`src/rtl/taylor_arbiter.sv`:
```
// Round-robin arbiter sharing a single cosine core among N_REQ requesters.
// Optional core watchdog: define TAYLOR_ARB_TIMEOUT_EN to add the ABORT state and err_o.
module taylor_arbiter #(
  parameter int unsigned W       = 18,
  parameter int unsigned N_REQ   = 4,
  parameter int unsigned TIMEOUT = 32
) (
  input  logic                     clk_i,
  input  logic                     rst_ni,
  input  logic [N_REQ-1:0]         req_i,
  input  logic [N_REQ*W-1:0]       angle_i,
  output logic [N_REQ-1:0]         done_o,
  output logic [W-1:0]             result_o,
  output logic [$clog2(N_REQ)-1:0] grant_id_o,
  output logic                     busy_o,
  output logic                     core_start_o,
  output logic [W-1:0]             core_angle_o,
  input  logic                     core_ready_i,
  input  logic [W-1:0]             core_result_i,
  output logic                     core_rst_o
`ifdef TAYLOR_ARB_TIMEOUT_EN
  ,
  output logic                     err_o
`endif
);

  localparam int unsigned GW = $clog2(N_REQ);

  typedef enum logic [2:0] {
    IDLE    = 3'd0,
    START   = 3'd1,
    WAIT    = 3'd2,
    RELEASE = 3'd3
`ifdef TAYLOR_ARB_TIMEOUT_EN
    ,
    ABORT   = 3'd4
`endif
  } state_e;

  state_e           state_q, state_d;
  logic [GW-1:0]    grant_q, grant_d;
  logic [GW-1:0]    last_q, last_d;
  logic [W-1:0]     angle_q, angle_d;
  logic [W-1:0]     result_q, result_d;
  logic [N_REQ-1:0] done_q, done_d;
  logic             start_q, start_d;
  logic             busy_q, busy_d;
  logic             core_rst_q, core_rst_d;
  logic             ready_q;
  logic             ready_rise;
  logic             win_valid;
  logic [GW-1:0]    win_idx;
  logic [GW-1:0]    cand;
  logic [W-1:0]     angle_arr [N_REQ];

  for (genvar i = 0; i < N_REQ; i++) begin : g_angle
    assign angle_arr[i] = angle_i[i*W +: W];
  end

  // Only a fresh 0->1 transition counts; a level left high by the previous job is ignored.
  assign ready_rise = core_ready_i & ~ready_q;

  // Round-robin search starting one past the last served requester.
  always_comb begin
    win_valid = 1'b0;
    win_idx   = '0;
    cand      = '0;
    for (int unsigned k = 1; k <= N_REQ; k++) begin
      cand = GW'((32'(last_q) + k) % N_REQ);
      if (!win_valid && req_i[cand]) begin
        win_valid = 1'b1;
        win_idx   = cand;
      end
    end
  end

`ifdef TAYLOR_ARB_TIMEOUT_EN
  localparam int unsigned CW = $clog2(TIMEOUT);
  logic [CW-1:0] cnt_q, cnt_d;
  logic          err_q, err_d;
`else
  logic unused_timeout;
  assign unused_timeout = (TIMEOUT != 0);
`endif

  // Next-state and registered-output logic.
  always_comb begin
    state_d    = state_q;
    grant_d    = grant_q;
    last_d     = last_q;
    angle_d    = angle_q;
    result_d   = result_q;
    done_d     = '0;
    start_d    = 1'b0;
    core_rst_d = 1'b0;
`ifdef TAYLOR_ARB_TIMEOUT_EN
    cnt_d      = '0;
    err_d      = 1'b0;
`endif
    case (state_q)
      IDLE: begin
        if (win_valid) begin
          grant_d = win_idx;
          angle_d = angle_arr[win_idx];
          start_d = 1'b1;
          state_d = START;
        end
      end
      START: begin
        state_d = WAIT;
      end
      WAIT: begin
        if (ready_rise) begin
          result_d        = core_result_i;
          last_d          = grant_q;
          done_d[grant_q] = 1'b1;
          start_d         = 1'b1;
          state_d         = RELEASE;
        end
`ifdef TAYLOR_ARB_TIMEOUT_EN
        else if (cnt_q == CW'(TIMEOUT - 1)) begin
          result_d        = '0;
          last_d          = grant_q;
          done_d[grant_q] = 1'b1;
          core_rst_d      = 1'b1;
          err_d           = 1'b1;
          state_d         = ABORT;
        end else begin
          cnt_d = cnt_q + 1'b1;
        end
`endif
      end
      RELEASE: begin
        state_d = IDLE;
      end
`ifdef TAYLOR_ARB_TIMEOUT_EN
      ABORT: begin
        state_d = IDLE;
      end
`endif
      default: begin
        state_d = IDLE;
      end
    endcase
    busy_d = (state_d != IDLE);
  end

  always_ff @(posedge clk_i or negedge rst_ni) begin
    if (!rst_ni) begin
      state_q    <= IDLE;
      grant_q    <= '0;
      last_q     <= GW'(N_REQ - 1);
      angle_q    <= '0;
      result_q   <= '0;
      done_q     <= '0;
      start_q    <= 1'b0;
      busy_q     <= 1'b0;
      core_rst_q <= 1'b1;
      ready_q    <= 1'b0;
    end else begin
      state_q    <= state_d;
      grant_q    <= grant_d;
      last_q     <= last_d;
      angle_q    <= angle_d;
      result_q   <= result_d;
      done_q     <= done_d;
      start_q    <= start_d;
      busy_q     <= busy_d;
      core_rst_q <= core_rst_d;
      ready_q    <= core_ready_i;
    end
  end

`ifdef TAYLOR_ARB_TIMEOUT_EN
  // Watchdog counter and error flag.
  always_ff @(posedge clk_i or negedge rst_ni) begin
    if (!rst_ni) begin
      cnt_q <= '0;
      err_q <= 1'b0;
    end else begin
      cnt_q <= cnt_d;
      err_q <= err_d;
    end
  end

  assign err_o = err_q;
`endif

  assign done_o       = done_q;
  assign result_o     = result_q;
  assign grant_id_o   = grant_q;
  assign busy_o       = busy_q;
  assign core_start_o = start_q;
  assign core_angle_o = angle_q;
  assign core_rst_o   = core_rst_q;

endmodule

```
`config.mk`:
```
export PLATFORM = ihp-sg13g2
export DESIGN_NAME = taylor_arbiter
export DESIGN_NICKNAME = d
export VERILOG_FILES = /design/src/rtl/taylor_arbiter.sv
export SDC_FILE = /design/constraint.sdc
export NUM_CORES = 1
export LEC_CHECK = 0
export ABC_CLOCK_PERIOD_IN_PS = 1800
export BUFFER_PORTS_ARGS = -buffer_cell sg13g2_buf_4
export CAP_MARGIN = 15
export CORE_MARGIN = 22
export CORE_UTILIZATION = 27
export CTS_CLUSTER_DIAMETER = 40
export CTS_CLUSTER_SIZE = 6
export DETAILED_ROUTE_END_ITERATION = 8
export PLACE_DENSITY_LB_ADDON = 0.2
export SYNTH_ARGS = -nofsm -noshare
export SYNTH_HDL_FRONTEND = slang
export SYNTH_SLANG_ARGS = --single-unit
```
`constraint.sdc`:
```
create_clock -name clk_i -period 1.8 [get_ports clk_i]
set_input_delay 0.36 -clock clk_i [delete_from_list [all_inputs] [get_ports clk_i]]
set_output_delay 0.36 -clock clk_i [all_outputs]
set_load 0.01 [all_outputs]
```
==> results of run 1 <==
how the worst max path moves through the flow:
stage,from,end
5_1_grt,last_q[0],core_angle_o[12]
3_3_place_gp,req_i[1],core_angle_o[12]
3_5_place_dp,req_i[1],core_angle_o[14]
2_1_floorplan,req_i[1],core_angle_o[10]
6_report,last_q[1],core_angle_o[14]
4_1_cts,last_q[1],core_angle_o[14]
per-layer routing:
layer | track usage [%] | up-vias | share of wire [%]
Metal5 | 0 | - | 0
Metal4 | 0 | 0 | 1.8
Metal1 | - | 1836 | -
Metal2 | 16.3 | 1552 | 52
Metal3 | 10.4 | 62 | 46
sequential cells by signal, summed over array words and instances, names as in the netlist, 2 cells and up:
| name | flops |
|---|---|
| core_angle_o | 18 |
| result_o | 18 |
| done_o | 4 |
| grant_id_o | 2 |
| last_q | 2 |
| state_q | 2 |
cell families (layout without fill, tap and decap cells):
| kind of cell | after synthesis | count (layout) |
|---|---|---|
| multiplexers | 18 | 18 |
| flip-flops | 49 | 49 |
| XOR/XNOR | 1 | 1 |
| AND/OR/NAND/NOR | 190 | 190 |
| AO/OA/AOI/OAI | 100 | 100 |
| other | 1 | 1 |
| buffers and inverters | 46 | 227 |
layout by cell type (no fill, tap or decap):
master / count
sg13g2_buf_4: 141
sg13g2_buf_8: 9
sg13g2_nand3_1: 36
sg13g2_nand2_1: 40
sg13g2_and2_1: 22
sg13g2_nor2_1: 6
sg13g2_mux2_1: 18
sg13g2_a22oi_1: 1
sg13g2_nor2b_1: 22
sg13g2_o21ai_1: 73
sg13g2_buf_1: 63
sg13g2_a21oi_1: 22
sg13g2_a21oi_2: 1
sg13g2_tiehi: 1
sg13g2_a21o_1: 2
sg13g2_or2_1: 4
sg13g2_dfrbpq_1: 49
sg13g2_or3_1: 20
sg13g2_and3_1: 1
sg13g2_nand2b_1: 2
sg13g2_inv_1: 11
sg13g2_buf_2: 3
sg13g2_xor2_1: 1
sg13g2_nand4_1: 36
sg13g2_a221oi_1: 1
sg13g2_nor4_1: 1
metrics by stage:
step                      hold WS (ns)  setup slack (ns)  utilization (%)
after floorplan                  0.276             0.461                -
after global placement           0.291             0.146             37.9
after detailed placement         0.298             0.124             37.9
after CTS                        0.263             0.306             39.0
after global routing             0.255             0.185             39.0
final                            0.278             0.274             39.0
layout make-up:
| class | count | area [um^2] | share of cell area (%) |
|---|---|---|---|
| Inverter | 4 | 21.8 | 0.264 |
| Multi-Input combinational cell | 309 | 3050 | 36.9 |
| Timing Repair Buffer | 207 | 2530 | 30.6 |
| Tie cell | 1 | 7.26 | 0.0878 |
| Sequential cell | 49 | 2400 | 29.1 |
| Clock inverter | 7 | 38.1 | 0.461 |
| Clock buffer | 9 | 212 | 2.57 |
where the power goes:
group          internal, W  switching, W  total, W
Combinational      0.00103       0.00103   0.00206
Clock             0.000380      0.000278  0.000658
Sequential         0.00214      0.000193   0.00233
==> impl_metrics.csv, run 1 <==
group,metric,value,unit
power_and_ir_drop,post-layout-total-power,0.00505,W
power_and_ir_drop,p_leak,864,nW
floorplan,horizontal_die_dimension,192,um
clocking,insertion_delay,0.17,ns
logic_synthesis,synth.ff_latch_count,49,
logic_synthesis,synth_ff_type,"sg13g2_dfrbpq_1",
setup_path,cp.required,1.84,ns
setup_path,critical_path.max_stage_delay,0.26,ns
hold_path,hold_path_end,"ready_q",
logic_synthesis,synth_xor_xnor_area_share,0.247,%
global_routing,grt_first_pass_wirelength,26300,um
logic_synthesis,synth.distinct_cells,26,
drt,metal4_wirelength,321,um
setup_path,setup.worst_path.class,"flip-flop to flip-flop",
setup_path,reg2regPathDepth,7,
timing,min_period_over_period,84.8,%
timing,final_number_of_max_transition_violations,0,
drt,first_pass_iters,4,
cells_and_area,design.final.nets,678,
logic_synthesis,mappedNetlistNets,502,
power_and_ir_drop,vdd_ir_drop_max,0.0118,V
placed_design,hpwl,15300,um
drt,avgRoutedWirePerCell,30.4,um
cells_and_area,fin_cells,586,
timing,worst_slew_margin_rel,86.5,%
timing,rsz0062_at_grt,"false",
floorplan,dieArea,36700,um^2
logic_synthesis,ys.warnings.count,1,
drt,drc_errors,0,
setup_path,cp_num_buf_inv,3,
logic_synthesis,yosysSeqAreaShare,40.8,%
floorplan,fp.coreArea,21200,um^2
setup_path,critPathLaunchType,"flip-flop",
hold_path,holdCritPathClass,"input port to flip-flop",
logic_synthesis,synth.most_common_cell,"sg13g2_o21ai_1",
job,max_cap_viol_count,0,
clocking,cts_repair_resizes,0,
cells_and_area,syn2layout_area_growth,40.3,%
drt,wirelength_metal2,9240,um
floorplan,io-pin-count,142,
drt,detailedRoute.firstIterationViolations,200,
drt,postRouteAntennaNets,0,
cells_and_area,inserted_diodes,0,
clocking,cts_max_level,3,
clocking,hold_buffers,0,
placed_design,placed_area,8010,um^2
timing,final.setup_skew,0.00185,ns
clocking,cts.sinks,49,
setup_path,rrSetupSlack,0.27,ns
setup_path,rr_startpoint,"last_q[1]",
placed_design,io_buffer_count,141,
setup_path,critical_path.endpoint_type,"flip-flop",
drt,routed-via-count,3450,
timing,timing_hold_violations_final,0,
global_routing,globalRoute.totalOverflow,0,
floorplan,num_rows,38,
setup_path,cp.depth,7,
cells_and_area,drive_gt1_share,26.3,%
global_routing,initial_antenna_violation_count,0,
global_routing,grt_max_degree,9,
floorplan,initial_utilization,27.8,%
drt,via_per_inst,5.89,
logic_synthesis,synth_area_leader_cell,"sg13g2_dfrbpq_1",
logic_synthesis,number_of_cells_produced_by_synthesis,405,
drt,detailroute.wirelength.metal3,8280,um
logic_synthesis,largest_family_of_logic_cells_by_synthesized_area,"simple AND/OR/NAND/NOR gates",
logic_synthesis,synth_mux_area_share,5.55,%
clocking,cts_root_buffer,"sg13g2_buf_8",
placed_design,gp_congestion,0.551,
clocking,clock_transition_at_path_regs,0.03,ns
outcome,run_status,"complete, no violations",
clocking,cts-root-to-sink-buffers,2,
timing,fmax,0.655,GHz
timing,tightestPinTransition,0.339,ns
setup_path,crit_path_max_fanout,8,
global_routing,vias_in_the_first_global_route,3562,
setup_path,data_arrival_at_the_endpoint_of_the_critical_path,1.56,ns
hold_path,hold_start,"core_ready_i",
logic_synthesis,avgSynthCellArea,14.5,um^2
logic_synthesis,yosys-top-cells-area,"sg13g2_dfrbpq_1 (41%), sg13g2_o21ai_1 (11%), sg13g2_nand4_1 (6.7%), sg13g2_mux2_1 (5.5%), sg13g2_nand3_1 (5.5%)",
cells_and_area,fillCellCount,1346,
clocking,cts_tree,"done",
timing,finalSetupTns,0,ns
setup_path,family_of_cells_with_the_greatest_summed_delay_on_the_critical_path,"buffers and inverters",
logic_synthesis,synth_simple_gate_area_share,30.3,%
hold_path,min_delay_path_depth,1,
timing,layout_min_cycle_time,1.53,ns
floorplan,tap_cells,0,
timing,setup_viol,0,
logic_synthesis,synth_compound_gate_area_share,15.7,%
clocking,cts-buffers-inserted,9,
logic_synthesis,netlist_top_cells_count,"sg13g2_o21ai_1 (73), sg13g2_dfrbpq_1 (49), sg13g2_nand2_1 (40)",
setup_path,cp_cell_instances,"buf_1 -> a21oi_1 -> a221oi_1 -> buf_1 -> buf_1 -> or3_1 -> nand4_1",
drt,finalWirelength,17800,um
cells_and_area,final_design_area_no_fill,8260,um^2
logic_synthesis,mappedNetlistArea,5890,um^2
floorplan,die_height,192,um
power_and_ir_drop,powerDensity,611,nW/um^2
clocking,cts.repair_timing.setup_buffer_count,0,
timing,drv_fanout,0,
setup_path,critical_path.most_common_cell,"sg13g2_buf_1",
setup_path,critical-path-slowest-cell,"sg13g2_dfrbpq_1",
setup_path,worst_r2r_endpoint,"core_angle_o[14]",
global_routing,grt_use_total,6.50,%
placed_design,dpl.cell_count,570,
logic_synthesis,post-synth-top-area-fraction,40.8,%
No activity file was read; power rests on OpenSTA's default activity.
==> inputs of run 2 (changes only) <==
Settings changed: ABC_CLOCK_PERIOD_IN_PS 1800 to 1300.
Clock period 1.8 ns to 1.3 ns, I/O delays scaled along.
==> impl_metrics.csv, run 2 (synthesis gave the netlist of run 1 again) <==
group,metric,value,unit
setup_path,critical_path.max_stage_delay,0.20,ns
setup_path,crit_path_max_fanout,7,
clocking,cts.sinks,49,
timing,finalHoldWorstSlack,0.180,ns
power_and_ir_drop,p_leak,848,nW
timing,final.setup_skew,0.00209,ns
timing,final_number_of_max_transition_violations,0,
global_routing,globalRoute.totalOverflow,0,
floorplan,initial_utilization,27.8,%
power_and_ir_drop,power_frac_comb,43.0,%
setup_path,critical-path-slowest-cell,"sg13g2_dfrbpq_2",
cells_and_area,inserted_diodes,0,
floorplan,die_height,192,um
placed_design,gp_congestion,0.553,
power_and_ir_drop,sequential_share_of_power,44.6,%
floorplan,dieArea,36700,um^2
outcome,run_status,"complete, no violations",
placed_design,dpl.cell_count,582,
setup_path,critical_path.most_common_cell,"sg13g2_buf_2",
floorplan,horizontal_die_dimension,192,um
floorplan,tap_cells,0,
timing,fmax,0.824,GHz
power_and_ir_drop,pwr-share-clk,12.4,%
drt,avgRoutedWirePerCell,29.8,um
placed_design,hpwl,15400,um
clocking,hold_buffers,0,
setup_path,critical_path.endpoint_type,"flip-flop",
power_and_ir_drop,internal_power,0.00514,W
global_routing,grt_use_total,6.52,%
setup_path,cp.required,1.35,ns
timing,min_period_over_period,93.4,%
clocking,clock_transition_at_path_regs,0.03,ns
timing,tightestPinTransition,0.234,ns
setup_path,setup.worst_path.class,"flip-flop to flip-flop",
hold_path,holdCritPathClass,"input port to flip-flop",
power_and_ir_drop,sw_frac_of_total,29.0,%
setup_path,critPathLaunchType,"flip-flop",
cells_and_area,drive_gt1_share,32.6,%
timing,setup_viol,0,
clocking,cts_max_level,3,
timing,worst_slew_margin_rel,90.7,%
cells_and_area,fin_cells,602,
clocking,insertion_delay,0.17,ns
job,max_cap_viol_count,0,
drt,via_per_inst,5.79,
global_routing,grt_max_degree,9,
clocking,cts-buffers-inserted,9,
timing,final.setup.worst_slack,0.0858,ns
cells_and_area,postLayoutCoreUtil,40.7,%
setup_path,family_of_cells_with_the_greatest_summed_delay_on_the_critical_path,"simple AND/OR/NAND/NOR gates",
power_and_ir_drop,vdd_ir_drop_max,0.00799,V
global_routing,vias_in_the_first_global_route,3618,
drt,drc_errors,0,
floorplan,fp.coreArea,21200,um^2
drt,detailedRoute.firstIterationViolations,216,
power_and_ir_drop,netSwitchingPower,0.00210,W
power_and_ir_drop,powerDensity,839,nW/um^2
floorplan,num_rows,38,
global_routing,grt_first_pass_wirelength,26600,um
timing,drv_fanout,0,
drt,finalWirelength,17900,um
global_routing,initial_antenna_violation_count,0,
placed_design,place_worst_setup_slack,-0.172,ns
clocking,cts-root-to-sink-buffers,2,
cells_and_area,design.final.nets,694,
cells_and_area,syn2layout_area_growth,46.4,%
clocking,cts_tree,"done",
timing,timing_hold_violations_final,0,
floorplan,io-pin-count,142,
setup_path,data_arrival_at_the_endpoint_of_the_critical_path,1.27,ns
setup_path,cp_num_buf_inv,2,
clocking,cts_root_buffer,"sg13g2_buf_8",
cells_and_area,top_library_cells_by_usage_in_the_layout_fill_and_taps_aside,"sg13g2_buf_4 (153), sg13g2_o21ai_1 (73), sg13g2_dfrbpq_1 (47), sg13g2_nand2_1 (40), sg13g2_buf_1 (40)",
cells_and_area,commonest_non_fill_non_tap_cell_in_the_layout,"sg13g2_buf_4",
setup_path,cp_cell_instances,"and2_2 -> a221oi_1 -> buf_2 -> and2_1 -> buf_2 -> o21ai_1 -> nand4_1",
drt,postRouteAntennaNets,0,
drt,first_pass_iters,4,
placed_design,io_buffer_count,141,
drt,routed-via-count,3488,
timing,layout_min_cycle_time,1.21,ns
[run 2: cell count changes in the layout (fill, tap and decap cells not counted), sizes merged]
cell,before,now
buf,216,232
[run 2: worst paths after layout]
path	startpoint	endpoint	slack, ns	cells after the start
worst max-delay path	last_q[0]	core_angle_o[12]	0.09	7
worst min-delay path	core_ready_i	ready_q	0.18	1
worst max register to register	last_q[0]	core_angle_o[12]	0.09	7
worst min register to register	state_q[1]	state_q[1]	0.30	1
max in group asynchronous	rst_ni	result_o[7]	0.65	3
min in group asynchronous	rst_ni	result_o[6]	0.38	2
[run 2: area by class of cell]
class,count,area [um^2]
clock buffer,9,212
clock inverter,7,38.1
fill,1339,12500
inverter,4,21.8
multi-input combinational,309,3050
sequential,49,2400
tie,1,7.26
timing repair buffer,223,2880
[run 2: layer usage]
layer	wire length, um	part of all wire, %	GRT usage, %
Metal2	9130	51	16.0
Metal3	8400	47	10.7
Metal4	376	2.1	0
Metal5	0	0	0
[run 2: power by group through the flow]
| stage | Sequential (W) | Combinational, W | Clock (W) |
|---|---|---|---|
| detailed placement | 0.00325 | 0.00310 | 0 |
| global route | 0.00329 | 0.00342 | 0.000972 |
| global placement | 0.00324 | 0.00308 | 0 |
| CTS | 0.00324 | 0.00313 | 0.000926 |
| finish | 0.00323 | 0.00311 | 0.000901 |
| floorplan | 0.00329 | 0.00145 | 0 |
[run 2: per-stage QoR]
step	cell area, um^2	setup TNS [ns]	power, W
2_1_floorplan	5890	0	0.00475
3_3_place_gp	8320	-0.519	0.00632
3_5_place_dp	8320	-1.70	0.00636
4_1_cts	8580	0	0.00729
5_1_grt	8620	-0.0872	0.00768
6_report	8620	0	0.00724
[run 2: timing repair]
action                     in CTS  in global routing
setup endpoints to repair      12                 18
setup buffers                   1                  3
pin swaps                       2                  4
resized for setup               2                  6
[run 2: worst reg2reg max path, stage delays in order, from the launching register on]
cell and delay [ns]:
sg13g2_dfrbpq_2 0.20, sg13g2_and2_2 0.11, sg13g2_a221oi_1 0.16, sg13g2_buf_2 0.12, sg13g2_and2_1 0.18, sg13g2_buf_2 0.16
sg13g2_o21ai_1 0.10, sg13g2_nand4_1 0.06
==> inputs of run 3 (changes only) <==
Settings changed: ABC_AREA set to 1, SLEW_MARGIN set to 30.
==> impl_metrics.csv, run 3 <==
group,metric,value,unit
global_routing,grt_first_pass_wirelength,21400,um
clocking,insertion_delay,0.17,ns
setup_path,cp_num_buf_inv,6,
setup_path,critical-path-slowest-cell,"sg13g2_dfrbpq_2",
drt,metal4_wirelength,58,um
floorplan,io-pin-count,142,
clocking,cts_tree,"done",
drt,routed-via-count,2802,
logic_synthesis,avgSynthCellArea,14.3,um^2
cells_and_area,postLayoutCoreUtil,43.7,%
setup_path,rrSetupSlack,-0.12,ns
cells_and_area,drive_gt1_share,38.8,%
setup_path,setup.worst_path.class,"flip-flop to flip-flop",
drt,wirelength_metal2,7620,um
timing,final.setup.worst_slack,-0.120,ns
clocking,cts_max_level,3,
floorplan,die_height,183,um
drt,via_per_inst,4.85,
logic_synthesis,post-synth-top-area-fraction,45.9,%
timing,setup_viol,19,
floorplan,dieArea,33600,um^2
outcome,run_status,"finished, violations left",
logic_synthesis,synth.distinct_cells,27,
setup_path,critical_path.max_stage_delay,0.20,ns
clocking,cts_root_buffer,"sg13g2_buf_8",
floorplan,initial_utilization,27.7,%
setup_path,cp.required,1.36,ns
job,max_cap_viol_count,0,
cells_and_area,top_library_cells_by_usage_in_the_layout_fill_and_taps_aside,"sg13g2_buf_4 (146), sg13g2_nand2_1 (85), sg13g2_inv_1 (60), sg13g2_nand3_1 (53), sg13g2_dfrbpq_1 (48)",
floorplan,horizontal_die_dimension,183,um
logic_synthesis,synth_area_leader_cell,"sg13g2_dfrbpq_1",
logic_synthesis,yosysSeqAreaShare,45.9,%
global_routing,vias_in_the_first_global_route,3085,
outcome,failed_checks,"negative setup slack",
global_routing,grt_use_total,5.71,%
timing,rsz0062_at_grt,"true",
logic_synthesis,netlist_top_cells_count,"sg13g2_nand2_1 (95), sg13g2_inv_1 (54), sg13g2_nand3_1 (53)",
setup_path,critPathLaunchType,"flip-flop",
drt,first_pass_iters,4,
timing,final_number_of_max_transition_violations,0,
timing,final.setup_skew,0.00174,ns
timing,tightestPinTransition,0.180,ns
setup_path,critical_path.endpoint_type,"flip-flop",
logic_synthesis,number_of_cells_produced_by_synthesis,367,
cells_and_area,inserted_diodes,0,
logic_synthesis,synth.ff_latch_count,49,
timing,min_period_over_period,109,%
hold_path,holdCritPathClass,"input port to flip-flop",
floorplan,fp.coreArea,18900,um^2
cells_and_area,design.final.nets,670,
setup_path,cp_cell_instances,"buf_8 -> inv_8 -> nand2_2 -> nand2_2 -> buf_1 -> nor2_2 -> nor2_2 -> a21oi_2 -> nand2_2 -> buf_1 -> buf_8 -> buf_2 -> nand3_1 -> nand3_1 -> nand2_1 -> nand2_1 -> nand2_1",
global_routing,globalRoute.totalOverflow,0,
drt,drc_errors,0,
cells_and_area,commonest_non_fill_non_tap_cell_in_the_layout,"sg13g2_buf_4",
logic_synthesis,ys.warnings.count,1,
drt,postRouteAntennaNets,0,
logic_synthesis,mappedNetlistArea,5230,um^2
drt,detailedRoute.firstIterationViolations,113,
logic_synthesis,yosys-top-cells-area,"sg13g2_dfrbpq_1 (46%), sg13g2_nand2_1 (13%), sg13g2_nand3_1 (9.2%), sg13g2_mux2_1 (6.2%), sg13g2_inv_1 (5.6%)",
clocking,clock_transition_at_path_regs,0.03,ns
timing,finalSetupTns,-1.34,ns
clocking,cts.sinks,49,
drt,avgRoutedWirePerCell,24.1,um
placed_design,hpwl,11900,um
logic_synthesis,synth_ff_type,"sg13g2_dfrbpq_1",
clocking,cts-buffers-inserted,9,
floorplan,num_rows,36,
timing,fmax,0.704,GHz
timing,worst_slew_margin_rel,92.8,%
setup_path,family_of_cells_with_the_greatest_summed_delay_on_the_critical_path,"simple AND/OR/NAND/NOR gates",
timing,drv_fanout,0,
setup_path,crit_path_max_fanout,7,
drt,detailroute.wirelength.metal3,6250,um
floorplan,tap_cells,0,
cells_and_area,syn2layout_area_growth,57.8,%
logic_synthesis,synth.most_common_cell,"sg13g2_nand2_1",
setup_path,data_arrival_at_the_endpoint_of_the_critical_path,1.48,ns
logic_synthesis,mappedNetlistNets,464,
drt,finalWirelength,13900,um
placed_design,gp_congestion,0.565,
global_routing,grt_max_degree,9,
timing,timing_hold_violations_final,0,
global_routing,initial_antenna_violation_count,0,
placed_design,io_buffer_count,141,
timing,layout_min_cycle_time,1.42,ns
clocking,cts-root-to-sink-buffers,2,
-- run 3: changes by cell type after synthesis, sizes merged, moves of 17 or more --
| cell | before | now |
|---|---|---|
| nand3 | 36 | 53 |
| and2 | 22 | 0 |
| nand2 | 40 | 103 |
| nor2b | 22 | 1 |
| a21oi | 23 | 3 |
| nand4 | 36 | 0 |
| inv | 4 | 57 |
| buf | 42 | 18 |
| or3 | 20 | 0 |
| o21ai | 73 | 10 |
| nand2b | 2 | 21 |
-- run 3: layout make-up --
type                            instances  area [um^2]
Inverter                               57          328
Timing Repair Buffer                  213         2970
Clock buffer                            9          212
Fill cell                            1190        10600
Tie cell                                1         7.26
Clock inverter                          7         38.1
Multi-Input combinational cell        242         2290
Sequential cell                        49         2400
-- run 3: kinds of logic after synthesis --
family | synth area share (%)
mux | 6.24
other cells | 0.139
flops | 45.9
simple gates | 33.2
buf+inv | 11.2
xor+xnor | 0.832
compound gates | 2.50
-- run 3: stage by stage --
stage | hold slack [ns] | cell area, um^2 | setup WS (ns) | instances
final | 0.179 | 8260 | -0.120 | 578
after global routing | 0.162 | 8260 | -0.239 | 578
after CTS | 0.167 | 8110 | -0.114 | 573
after detailed placement | 0.271 | 7720 | -0.196 | 553
after global placement | 0.266 | 7720 | -0.143 | 553
after floorplan | 0.274 | 5230 | 0.0499 | 367
-- run 3: per-layer routing --
metal / global-route usage (%) / up-vias / part of all wire (%)
Metal2: 14.1 / 1188 / 55
Metal3: 9.23 / 18 / 45
Metal5: 0 / - / 0
Metal1: - / 1596 / -
Metal4: 0 / 0 / 0.42
-- run 3: worst paths after layout --
path,start,cells past startpoint,endpoint
worst max register to register,last_q[0],17,core_angle_o[15]
worst min register to register,grant_id_o[1],1,done_o[0]
max in group asynchronous,rst_ni,3,core_angle_o[5]
worst max-delay path,last_q[0],17,core_angle_o[15]
min in group asynchronous,rst_ni,1,result_o[14]
worst min-delay path,core_ready_i,1,ready_q
-- run 3: timing repair --
item | 4_1_cts | 5_1_grt
cloned | 0 | 0
resized for setup | 14 | 23
pin swaps | 5 | 22
hold buffers | 0 | 0
setup buffers | 4 | 7
endpoints found under the hold margin | 0 | 0
setup endpoints to repair | 18 | 22
Power of run 3 is left out: the tool's default activity adds up to more than one toggle a clock period on the data nets, which glitch-free logic cannot reach.
